--- config.mk ---
export PLATFORM = ihp-sg13g2
export DESIGN_NAME = vectored_int_ctrl
export DESIGN_NICKNAME = d
export VERILOG_FILES = /design/src/rtl/vectored_int_ctrl.sv
export SDC_FILE = /design/constraint.sdc
export NUM_CORES = 1
export LEC_CHECK = 0
export BUFFER_PORTS_ARGS = -buffer_cell sg13g2_buf_2
export CORE_ASPECT_RATIO = 1.4
export CORE_MARGIN = 30
export CORE_UTILIZATION = 55
export DETAILED_ROUTE_END_ITERATION = 10
export PLACE_DENSITY = 0.8
export SLEW_MARGIN = 20
export SYNTH_ARGS = -nofsm -noshare
export SYNTH_HDL_FRONTEND = slang
export SYNTH_SLANG_ARGS = --single-unit
export TNS_END_PERCENT = 1
--- constraint.sdc ---
create_clock -name Sys_Clock -period 3.2 [get_ports Sys_Clock]
set_clock_uncertainty 0.15 [all_clocks]
set_input_delay 0.48 -clock Sys_Clock [delete_from_list [all_inputs] [get_ports Sys_Clock]]
set_output_delay 0.48 -clock Sys_Clock [all_outputs]
set_load 0.03 [all_outputs]
--- src/rtl/vectored_int_ctrl.sv ---
// Vectored interrupt controller: per-channel edge/level capture, two-class fixed-priority
// arbitration, and a REQ/ACK/EOI handshake toward the processor.
//
// state   | meaning
// IDLE    | no request outstanding; arbitrate eligible channels each cycle
// REQ     | EIC_IntReq asserted with a frozen EIC_IntId, waiting for EIC_IntAck
// SERVICE | handler running (InService=1); waiting for an EOI write
module vectored_int_ctrl #(
  parameter int NUM_IRQ = 16,
  parameter int ID_W    = $clog2(NUM_IRQ)
) (
  input  logic               Sys_Clock,
  input  logic               Sys_Reset,
  input  logic [NUM_IRQ-1:0] IrqIn,
  input  logic               Sys_BlockSelect,
  input  logic [3:0]         Sys_RegAddress,
  input  logic               Sys_WrEn,
  input  logic               Sys_RdEn,
  input  logic [31:0]        Sys_WrData,
  output logic [31:0]        Sys_RdData,
  output logic               EIC_IntReq,
  output logic [ID_W-1:0]    EIC_IntId,
  input  logic               EIC_IntAck
);

  typedef enum logic [1:0] {
    IDLE    = 2'b00,
    REQ     = 2'b01,
    SERVICE = 2'b10
  } ctrlState;

  localparam logic [3:0] ADDR_ENABLE  = 4'd0;
  localparam logic [3:0] ADDR_MODE    = 4'd1;
  localparam logic [3:0] ADDR_PRIO    = 4'd2;
  localparam logic [3:0] ADDR_PENDING = 4'd3;
  localparam logic [3:0] ADDR_STATUS  = 4'd4;
  localparam logic [3:0] ADDR_EOI     = 4'd5;

  ctrlState           state;
  logic [NUM_IRQ-1:0] enableReg;
  logic [NUM_IRQ-1:0] modeReg;
  logic [NUM_IRQ-1:0] prioReg;
  logic [NUM_IRQ-1:0] pending;
  logic [NUM_IRQ-1:0] irqPrev;
  logic               inService;
  logic [ID_W-1:0]    serviceId;

  logic               wrStrobe;
  logic               rdStrobe;
  logic               w1cWrite;
  logic               eoiWrite;
  logic [NUM_IRQ-1:0] wrBits;
  logic [NUM_IRQ-1:0] edgeSet;
  logic [NUM_IRQ-1:0] w1cClr;
  logic [NUM_IRQ-1:0] ackClr;
  logic [NUM_IRQ-1:0] pendingNext;
  logic [NUM_IRQ-1:0] eligible;
  logic [NUM_IRQ-1:0] highEligible;
  logic [NUM_IRQ-1:0] winnerPool;
  logic [ID_W-1:0]    winnerId;
  logic               anyEligible;
  logic [31:0]        rdValue;
  logic               unusedWrBits;

  assign wrStrobe = Sys_BlockSelect & Sys_WrEn;
  assign rdStrobe = Sys_BlockSelect & Sys_RdEn;
  assign w1cWrite = wrStrobe && (Sys_RegAddress == ADDR_PENDING);
  assign eoiWrite = wrStrobe && (Sys_RegAddress == ADDR_EOI);
  assign wrBits   = Sys_WrData[NUM_IRQ-1:0];

  // Write-data bits above the channel count are intentionally dropped.
  assign unusedWrBits = ^Sys_WrData;

  assign edgeSet = IrqIn & ~irqPrev;
  assign w1cClr  = w1cWrite ? wrBits : '0;

  always_comb begin
    ackClr = '0;
    if (state == REQ && EIC_IntAck) begin
      for (int i = 0; i < NUM_IRQ; i++) begin
        if (EIC_IntId == ID_W'(i)) ackClr[i] = 1'b1;
      end
    end
  end

  // Edge channels: a new edge beats any same-cycle clear. Level channels track the pin.
  assign pendingNext = (modeReg & (edgeSet | (pending & ~(w1cClr | ackClr))))
                     | (~modeReg & IrqIn);

  assign eligible     = pending & enableReg;
  assign highEligible = eligible & prioReg;
  assign anyEligible  = |eligible;
  assign winnerPool   = (|highEligible) ? highEligible : eligible;

  always_comb begin
    winnerId = '0;
    for (int i = NUM_IRQ - 1; i >= 0; i--) begin
      if (winnerPool[i]) winnerId = ID_W'(i);
    end
  end

  always_comb begin
    rdValue = '0;
    case (Sys_RegAddress)
      ADDR_ENABLE:  rdValue[NUM_IRQ-1:0] = enableReg;
      ADDR_MODE:    rdValue[NUM_IRQ-1:0] = modeReg;
      ADDR_PRIO:    rdValue[NUM_IRQ-1:0] = prioReg;
      ADDR_PENDING: rdValue[NUM_IRQ-1:0] = pending;
      ADDR_STATUS: begin
        rdValue[31]        = inService;
        rdValue[9:8]       = state;
        rdValue[ID_W-1:0]  = serviceId;
      end
      default: rdValue = '0;
    endcase
  end

  always_ff @(posedge Sys_Clock or negedge Sys_Reset) begin
    if (!Sys_Reset) begin
      enableReg  <= '0;
      modeReg    <= '0;
      prioReg    <= '0;
      pending    <= '0;
      irqPrev    <= '0;
      Sys_RdData <= '0;
    end else begin
      irqPrev <= IrqIn;
      pending <= pendingNext;
      if (wrStrobe) begin
        case (Sys_RegAddress)
          ADDR_ENABLE: enableReg <= wrBits;
          ADDR_MODE:   modeReg   <= wrBits;
          ADDR_PRIO:   prioReg   <= wrBits;
          default:     ;
        endcase
      end
      if (rdStrobe) Sys_RdData <= rdValue;
    end
  end

  always_ff @(posedge Sys_Clock or negedge Sys_Reset) begin
    if (!Sys_Reset) begin
      state      <= IDLE;
      EIC_IntReq <= 1'b0;
      EIC_IntId  <= '0;
      inService  <= 1'b0;
      serviceId  <= '0;
    end else begin
      case (state)
        IDLE: begin
          if (anyEligible) begin
            EIC_IntId  <= winnerId;
            EIC_IntReq <= 1'b1;
            state      <= REQ;
          end
        end
        REQ: begin
          if (EIC_IntAck) begin
            EIC_IntReq <= 1'b0;
            serviceId  <= EIC_IntId;
            inService  <= 1'b1;
            state      <= SERVICE;
          end
        end
        SERVICE: begin
          EIC_IntReq <= 1'b0;
          if (eoiWrite) begin
            inService <= 1'b0;
            state     <= IDLE;
          end
        end
        default: begin
          EIC_IntReq <= 1'b0;
          state      <= IDLE;
        end
      endcase
    end
  end

endmodule

==> results of run 1 <==
[synth_stat cells (all sizes together)]
| library cell | count | share of area [%] |
|---|---|---|
| dfrbpq | 109 | 56 |
| nand2 | 82 | 6.3 |
| mux2 | 57 | 11 |
| a22oi | 46 | 5.2 |
| nand3 | 41 | 3.9 |
| buf | 37 | 3.3 |
| o21ai | 31 | 3.0 |
| inv | 19 | 1.1 |
| and2 | 17 | 1.6 |
| a221oi | 15 | 2.3 |
| nand2b | 10 | 0.95 |
| nand4 | 8 | 0.91 |
| nor2 | 8 | 0.61 |
| a21oi | 6 | 0.57 |
| nor2b | 5 | 0.48 |
| nor3 | 5 | 0.55 |
| a21o | 3 | 0.40 |
| nor4 | 3 | 0.57 |
| and3 | 2 | 0.27 |
| and4 | 2 | 0.30 |
| or4 | 2 | 0.32 |
| nand3b | 1 | 0.13 |
| or2 | 1 | 0.095 |
| or3 | 1 | 0.13 |
| tielo | 1 | 0.076 |
[cells in the final DEF, fill, tap and decap left out, types with 16 or more instances in the layout]
master | netlist | final
a22oi_1 | 46 | 46
and2_1 | 17 | 17
buf_1 | 29 | 40
buf_16 | 0 | 16
buf_2 | 6 | 64
dfrbpq_1 | 109 | 109
inv_1 | 19 | 22
mux2_1 | 56 | 56
nand2_1 | 82 | 82
nand3_1 | 41 | 41
o21ai_1 | 31 | 31
[cell families after synthesis]
logic type,after synthesis
AND/OR/NAND/NOR,188
AO/OA/AOI/OAI,101
flip-flops,109
multiplexers,57
other,1
buffers and inverters,56
[layer usage]
| layer | routed length (um) | vias to the layer above | track usage [%] |
|---|---|---|---|
| Metal2 | 10600 | 2037 | 20.2 |
| Metal4 | 2010 | 2 | 1.31 |
| Metal1 | - | 2101 | - |
| Metal5 | 1 | - | 0 |
| Metal3 | 8420 | 280 | 10.6 |
[state kept, by name (all words and copies together), names as in the netlist]
signal and flops:
modeReg 16, irqPrev 16, Sys_RdData 17, enableReg 16, state 2, EIC_IntId 4, serviceId 4, inService 1
EIC_IntReq 1, pending 16, prioReg 16
[worst max-delay path: cells and delay by family, from the launching register on]
| kind | cells | cell delay [ns] |
|---|---|---|
| AOI/OAI and AO/OA | 4 | 0.55 |
| buffers and inverters | 1 | 0.23 |
| DFF | 1 | 0.22 |
| and+or+nand+nor | 3 | 0.66 |
[cell type report]
| class | instances | area (um^2) |
|---|---|---|
| clock buffer | 17 | 749 |
| multi-input combinational | 346 | 3760 |
| timing repair buffer | 104 | 871 |
| inverter | 19 | 103 |
| tie | 15 | 109 |
| fill | 819 | 6240 |
| sequential | 109 | 5340 |
| clock inverter | 3 | 16.3 |
[final timing paths]
kind                                               to  slack [ns]  depth (start not counted)
max                          EIC_IntId[1]$_DFFE_PN0P_        1.26                          8
min                              irqPrev[4]$_DFF_PN0_        0.12                          1
max reg2reg                  EIC_IntId[1]$_DFFE_PN0P_        1.26                          8
min reg2reg                 Sys_RdData[6]$_DFFE_PN0P_        0.13                          2
max in group asynchronous  Sys_RdData[31]$_DFFE_PN0P_        1.92                          5
min in group asynchronous        irqPrev[9]$_DFF_PN0_        0.39                          2
[metrics by stage]
step	power (mW)	cell area [um^2]	utilization [%]
6_report	4.03	10900	63.7
3_3_place_gp	2.88	10200	59.2
5_1_grt	4.16	10900	63.7
3_5_place_dp	2.90	10200	59.2
2_1_floorplan	2.69	9620	-
4_1_cts	4.03	10900	63.7
[where the power goes]
group,switching [mW],internal (mW),total (mW)
sequential,0.170,2.14,2.31
clock,0.368,0.751,1.12
combinational,0.350,0.244,0.594
total,0.889,3.14,4.03
==> flow_summary_export.csv, run 1 <==
group,metric,value,unit
outcome,status,"complete, but fails checks",
outcome,violations,"max-fanout violations",
place,dp_slack,1.17,ns
synthesis,synth_xor_area_share,0,%
place,io_buffers,63,
hold_path,hold_start,"IrqIn[4]",
floorplanning,dieWidth,171,um
setup_path,crit_required,3.22,ns
timing,drv_fanout,1,
setup_path,r2r-start,"pending[15]$_DFF_PN0_",
global_routing,antenna_found_initial,0,
synthesis,synth_comb_area_leader,"simple AND/OR/NAND/NOR gates",
cts,htree_levels,4,
synthesis,synth_compound_area_share,11.5,%
setup_path,crit_path_start,"pending[15]$_DFF_PN0_",
synthesis,ys_seq_elements,109,
setup_path,crit_slowest_cell,"nor4_2",
detailed_routing,drt_first_pass_iters,5,
cts,cts_hold_buf,0,
timing,post-route-min-period,1.94,ns
timing,relSlewSlack,80.4,%
setup_path,worstPathCellList,"nand3_1, nand4_1, nor4_2, buf_1, o21ai_1, a221oi_1, a221oi_1, o21ai_1",
synthesis,ys_types,31,
cts,tritoncts,"built",
detailed_routing,ant_nets,0,
cts,cts_resized,0,
timing,drv_slew,0,
detailed_routing,drc,0,
timing,grt_setup_unrepaired,"false",
power_and_ir_drop,power_density,368,nW/um^2
detailed_routing,vias_per_cell,7.21,
global_routing,grt_max_degree,17,
global_routing,grt.total_usage,7.72,%
cts,postCtsSetupBuffers,0,
cts,cts_buffers,17,
place,hpwl,16600,um
synthesis,seq_area_frac_synth,56.1,%
place,routabilityCongestion,0.557,
floorplanning,die_y,216,um
place,dp_cells,593,
setup_path,slowest_delay,0.38,ns
setup_path,crit_arrival,1.96,ns
synthesis,synth-simple-area-share,17.1,%
cts,cts_root_buffer,"buf_8",
layout,final_layout_size_suffix_gt1_share,14.0,%
setup_path,critPathLaunchType,"flip-flop",
global_routing,grt_pass1_vias,4354,
run,maxCapViolCount,0,
setup_path,worstSetupPathType,"reg2reg",
cts,clock_latency,0.30,ns
cts,clk_pin_slew,0.03,ns
timing,layout_setup_ws,1.26,ns
layout,antenna_cells,0,
synthesis,netlist_area,9520,um^2
layout,layoutNonFillerInstCount,613,
global_routing,grt_pass1_wl,31100,um
floorplanning,ios,95,
timing,finalSetupViolCount,0,
setup_path,cp_max_fo,8,
timing,tightest_slew,0.490,ns
synthesis,synth.avg_cell_area,18.6,um^2
floorplanning,dieArea,36900,um^2
hold_path,hold_path.class,"in2reg",
timing,period_share,60.8,%
setup_path,cp-end-kind,"flip-flop",
timing,maxClockFrequency,514,MHz
global_routing,grt_overflow,0,
cts,clockBufferDepth,2,
floorplanning,rows,41,
power_and_ir_drop,peakVddDrop,0.00386,V
detailed_routing,drt-initial-drc-count,433,
power_and_ir_drop,p_leak,466,nW
timing,whs,0.124,ns
synthesis,synth.mux.area_fraction,10.9,%
floorplanning,start_util,55.4,%
detailed_routing,wl_per_cell,34.3,um
timing,setup_tns,0,ns
detailed_routing,vias,4420,
timing,hold_violations,0,
floorplanning,core,17200,um^2
layout,layout.nets,670,
cts,cts.sink_count,109,
synthesis,yosys_warnings,1,
floorplanning,n_tap_cell,0,
detailed_routing,drt_wl_total,21000,um
synthesis,syn-instance-count,512,
layout,area_delta_synth_final,15.0,%
Power figures use the tool's default switching activity.
==> run 2: changes to the inputs <==
CORE_UTILIZATION = 51   (was 55)
PLACE_DENSITY = 0.78   (was 0.8)
clock period = 1.6 ns   (was 3.2 ns; I/O delays follow)
==> flow_summary_export.csv, run 2 (synthesis results as in run 1) <==
group,metric,value,unit
cts,clock_latency,0.30,ns
detailed_routing,drt_wl_total,23400,um
detailed_routing,drc,0,
layout,regArea,5350,um^2
outcome,status,"complete, but fails checks",
setup_path,worstSetupPathType,"reg2reg",
timing,drv_slew,0,
place,io_buffers,63,
floorplanning,rows,42,
global_routing,grt_pass1_vias,4833,
detailed_routing,ant_nets,0,
layout,layout.nets,771,
layout,area_delta_synth_final,26.7,%
layout,layoutNonFillerInstCount,714,
timing,relSlewSlack,83.8,%
global_routing,grt.metal4_usage,0.927,%
layout,final_layout_size_suffix_gt1_share,15.5,%
hold_path,hold_start,"Sys_WrData[7]",
power_and_ir_drop,p_leak,481,nW
cts,cts_buffers,17,
setup_path,cp.buffers_inverters,2,
cts,cts_root_buffer,"buf_8",
global_routing,grt_use_metal3,11.4,%
global_routing,globalRoutemetal2Util,21.0,%
setup_path,cpLargestDelayFamily,"simple AND/OR/NAND/NOR gates",
layout,final_common_cell,"dfrbpq_1",
cts,clk_pin_slew,0.03,ns
cts,cts.sink_count,109,
setup_path,slowest_delay,0.29,ns
setup_path,cp_common_cell,"buf_2",
hold_path,whs_endpoint,"modeReg[7]$_DFFE_PN0P_",
detailed_routing,drt-initial-drc-count,359,
global_routing,grt_overflow,0,
detailed_routing,wl_per_cell,32.8,um
detailed_routing,vias_per_cell,6.92,
place,dp_slack,-0.0344,ns
timing,setup_tns,-0.151,ns
floorplanning,core,18300,um^2
floorplanning,dieWidth,175,um
setup_path,r2r_cells,9,
layout,design_area,12100,um^2
global_routing,grt.total_usage,8.01,%
floorplanning,ios,95,
setup_path,cp_max_fo,4,
setup_path,cp-end-kind,"flip-flop",
detailed_routing,drt_first_pass_iters,5,
outcome,violations,"max-fanout violations, negative setup slack",
floorplanning,die_y,222,um
run,maxCapViolCount,0,
timing,maxClockFrequency,607,MHz
layout,largest_register_ffs,17,
floorplanning,dieArea,38900,um^2
detailed_routing,vias,4940,
timing,finalSetupViolCount,4,
cts,htree_levels,4,
layout,antenna_cells,0,
global_routing,grt_pass1_wl,34700,um
setup_path,worstPathCellList,"nand3_1, nand4_1, buf_2, or4_2, buf_2, a21o_1, and2_1, a221oi_1, o21ai_1",
timing,grt_setup_unrepaired,"true",
timing,drv_fanout,1,
hold_path,hold_path.class,"in2reg",
global_routing,grt_max_degree,17,
hold_path,hold_depth,2,
cts,tritoncts,"built",
global_routing,antenna_found_initial,0,
layout,final.fill_count,847,
power_and_ir_drop,peakVddDrop,0.0111,V
setup_path,r2r-start,"prioReg[15]$_DFFE_PN0P_",
setup_path,critPathLaunchType,"flip-flop",
setup_path,crit_slowest_cell,"or4_2",
setup_path,crit_arrival,1.67,ns
layout,regMostFlops,"Sys_RdData",
setup_path,r2r_setup_slack,-0.05,ns
timing,tightest_slew,0.406,ns
timing,layout_setup_ws,-0.0480,ns
cts,clockBufferDepth,2,
timing,period_share,103,%
timing,whs,0.0211,ns
setup_path,crit_required,1.62,ns
place,dp_cells,657,
place,hpwl,18400,um
global_routing,busiest_layer,"Metal2",
floorplanning,start_util,52.1,%
place,routabilityCongestion,0.562,
floorplanning,n_tap_cell,0,
timing,hold_violations,0,
layout,mostFrequentLayoutCells,"106 x dfrbpq_1, 93 x buf_1, 82 x nand2_1, 76 x buf_2, 56 x mux2_1",
setup_path,r2r_end,"EIC_IntId[1]$_DFFE_PN0P_",
place,place_area,10700,um^2
power_and_ir_drop,power_density,693,nW/um^2
timing,post-route-min-period,1.65,ns
layout,multi_input_area,3770,um^2
[run 2: layer usage]
layer	share of wire [%]	wire, um	vias up
Metal5	0.043	10	-
Metal3	40	9440	297
Metal1	-	-	2315
Metal2	50	11700	2324
Metal4	9.7	2270	4
[run 2: power by group]
part	total, mW	switching (mW)	internal, mW
Clock	2.27	0.762	1.50
Combinational	1.57	0.883	0.684
Sequential	4.53	0.246	4.29
[run 2: through the flow]
stage / power [mW] / utilization (%)
after global placement: 5.89 / 58.6
after global routing: 8.62 / 66.0
after CTS: 8.29 / 65.2
final: 8.36 / 66.0
after detailed placement: 5.96 / 58.6
after floorplan: 5.37 / -
[run 2: area by class of cell]
type,count,area share (%)
flip-flops and latches,109,44.3
repair buffers,205,16.3
multi-input cells,346,31.3
clock inverters,3,0.135
inverters,19,0.857
tie cells,15,0.902
clock buffers,17,6.21
[run 2: repair_timing]
item | CTS | global route
pin swaps | 11 | 16
gates resized for setup | 3 | 8
setup buffers | 4 | 4
hold buffers | 24 | 5
hold endpoints to repair | 46 | 10
setup endpoints to repair | 4 | 6
[run 2: how the worst max path moves through the flow]
stage                               from                       end  slack, ns  cells after the start
2_1_floorplan   enableReg[6]$_DFFE_PN0P_  EIC_IntId[0]$_DFFE_PN0P_       0.12                      7
3_3_place_gp       pending[15]$_DFF_PN0_  EIC_IntId[1]$_DFFE_PN0P_      -0.02                      9
3_5_place_dp       pending[14]$_DFF_PN0_  EIC_IntId[3]$_DFFE_PN0P_      -0.03                      8
4_1_cts        enableReg[14]$_DFFE_PN0P_  EIC_IntId[1]$_DFFE_PN0P_    -0.0007                      8
5_1_grt          prioReg[15]$_DFFE_PN0P_  EIC_IntId[1]$_DFFE_PN0P_      -0.13                     11
6_report         prioReg[15]$_DFFE_PN0P_  EIC_IntId[1]$_DFFE_PN0P_      -0.05                      9
[run 2: worst register-to-register path: stages (launching register included)]
cell	delay, ns
dfrbpq_1	0.19
nand3_1	0.06
nand4_1	0.16
buf_2	0.13
or4_2	0.29
buf_2	0.11
a21o_1	0.11
and2_1	0.08
a221oi_1	0.16
o21ai_1	0.08
==> run 3: changes to the inputs <==
--- a/config.mk
+++ b/config.mk
@@ -8,3 +8,2 @@
 export BUFFER_PORTS_ARGS = -buffer_cell sg13g2_buf_2
-export CORE_ASPECT_RATIO = 1.4
 export CORE_MARGIN = 30
@@ -12,2 +11,3 @@
 export DETAILED_ROUTE_END_ITERATION = 10
+export GPL_TIMING_DRIVEN = 0
 export PLACE_DENSITY = 0.78
--- a/constraint.sdc
+++ b/constraint.sdc
@@ -4,2 +4,2 @@
 set_output_delay 0.24 -clock Sys_Clock [all_outputs]
-set_load 0.03 [all_outputs]
+set_load 0.01 [all_outputs]
==> flow_summary_export.csv, run 3 (synthesis results as in run 1) <==
group,metric,value,unit
power_and_ir_drop,finalPower,7.39,mW
global_routing,grt_pass1_wl,33300,um
timing,drv_slew,0,
place,place_area,10400,um^2
setup_path,worstSetupPathType,"reg2reg",
timing,tightest_slew,0.634,ns
detailed_routing,drt-initial-drc-count,328,
floorplanning,start_util,51.3,%
setup_path,crit_required,1.65,ns
layout,final.fill_count,891,
timing,relSlewSlack,74.7,%
detailed_routing,ant_nets,0,
outcome,violations,"max-fanout violations, negative setup slack",
floorplanning,die_y,197,um
global_routing,grt_overflow,0,
setup_path,cp-end-kind,"flip-flop",
timing,finalSetupViolCount,4,
floorplanning,core,18600,um^2
timing,layout_setup_ws,-0.0465,ns
cts,clockBufferDepth,2,
place,hpwl,17400,um
setup_path,cp_max_fo,8,
global_routing,grt.metal4_usage,0.341,%
timing,setup_tns,-0.152,ns
floorplanning,dieWidth,197,um
detailed_routing,drt_first_pass_iters,5,
layout,largest_register_ffs,17,
global_routing,grt_pass1_vias,4618,
cts,clk_pin_slew,0.04,ns
timing,hold_violations,0,
floorplanning,rows,36,
global_routing,grt_max_degree,17,
power_and_ir_drop,p_leak,517,nW
detailed_routing,vias_per_cell,6.67,
detailed_routing,wl_per_cell,32.4,um
layout,antenna_cells,0,
layout,design_area,11600,um^2
timing,grt_setup_unrepaired,"true",
global_routing,globalRoutemetal2Util,18.8,%
power_and_ir_drop,power_density,636,nW/um^2
setup_path,crit_arrival,1.69,ns
timing,drv_fanout,1,
floorplanning,ios,95,
hold_path,hold_path.class,"in2reg",
global_routing,antenna_found_initial,0,
detailed_routing,vias,4607,
layout,mostFrequentLayoutCells,"85 x dfrbpq_1, 82 x nand2_1, 72 x buf_1, 72 x buf_2, 56 x mux2_1",
setup_path,critPathLaunchType,"flip-flop",
cts,cts.sink_count,109,
run,maxCapViolCount,0,
timing,period_share,103,%
layout,layout.nets,748,
layout,final_layout_size_suffix_gt1_share,18.5,%
layout,final_common_cell,"dfrbpq_1",
layout,area_delta_synth_final,22.2,%
floorplanning,n_tap_cell,0,
global_routing,grt.total_usage,7.62,%
layout,regMostFlops,"Sys_RdData",
global_routing,grt_use_metal3,12.1,%
cts,htree_levels,4,
floorplanning,dieArea,38700,um^2
cts,tritoncts,"built",
cts,cts_root_buffer,"buf_4",
power_and_ir_drop,peakVddDrop,0.0177,V
timing,post-route-min-period,1.65,ns
outcome,status,"complete, but fails checks",
timing,maxClockFrequency,607,MHz
layout,multi_input_area,3780,um^2
global_routing,busiest_layer,"Metal2",
place,routabilityCongestion,0.522,
cts,cts_buffers,17,
cts,clock_latency,0.34,ns
detailed_routing,drc,0,
detailed_routing,drt_wl_total,22400,um
place,io_buffers,62,
layout,regArea,5380,um^2
==> run 3: changes by cell type in the layout (fill, tap and decap cells not counted), sizes merged <==
cell and change:
buf -27, dlygate4sd3 +4
==> run 3: repair_timing <==
item                                    4_1_cts  5_1_grt
hold buffers                                 33        0
hold endpoints to repair                     82        0
pin swaps                                    12       23
setup buffers                                 5       15
endpoints found under the setup margin       21       21
resized for setup                            24       17
==> run 3: per-layer routing <==
metal	vias to the layer above	routed length, um
Metal1	2258	-
Metal4	2	1290
Metal2	2155	11200
Metal3	192	9910
Metal5	-	11
==> run 3: stage by stage <==
step | setup WS, ns | hold slack, ns | util, % | cells
after floorplan | 0.123 | 0.122 | - | 526
after global placement | -0.324 | 0.123 | 54.9 | 588
after detailed placement | -0.441 | 0.126 | 56.2 | 620
after CTS | -0.0855 | 0.0651 | 61.8 | 678
after global routing | -0.108 | 0.0767 | 62.7 | 691
final | -0.0465 | 0.0777 | 62.7 | 691
==> run 3: critical path, stage by stage, from the launching register on <==
cell      delay [ns]
dfrbpq_2        0.21
nand3_1         0.06
nand4_1         0.19
or4_2           0.28
buf_8           0.09
buf_16          0.07
a21oi_2         0.07
a221oi_1        0.10
and4_1          0.11
a221oi_1        0.14
==> run 3: cell type report <==
cell class	count	area share [%]
buffer	37	2.70
clock buffer	17	3.37
clock inverter	3	0.140
inverter	19	0.889
multi-input combinational	346	32.5
sequential	109	46.3
tie	15	0.936
timing repair buffer	145	13.2
==> run 3: final timing paths <==
kind,startpoint,to,slack [ns],cells past startpoint
setup / recovery,pending[3]$_DFF_PN0_,EIC_IntId[0]$_DFFE_PN0P_,-0.05,9
hold / removal,Sys_RdEn,Sys_RdData[31]$_DFFE_PN0P_,0.08,5
setup reg to reg,pending[3]$_DFF_PN0_,EIC_IntId[0]$_DFFE_PN0P_,-0.05,9
hold reg to reg,Sys_RdData[31]$_DFFE_PN0P_,Sys_RdData[31]$_DFFE_PN0P_,0.13,2
max in group asynchronous,Sys_Reset,enableReg[0]$_DFFE_PN0P_,0.64,4
min in group asynchronous,Sys_Reset,prioReg[12]$_DFFE_PN0P_,0.24,3
==> run 3: power by group <==
part / total [mW] / internal, mW / switching [mW]
registers: 4.61 / 4.30 / 0.306
logic: 1.39 / 0.698 / 0.690
clock network: 1.40 / 0.761 / 0.637
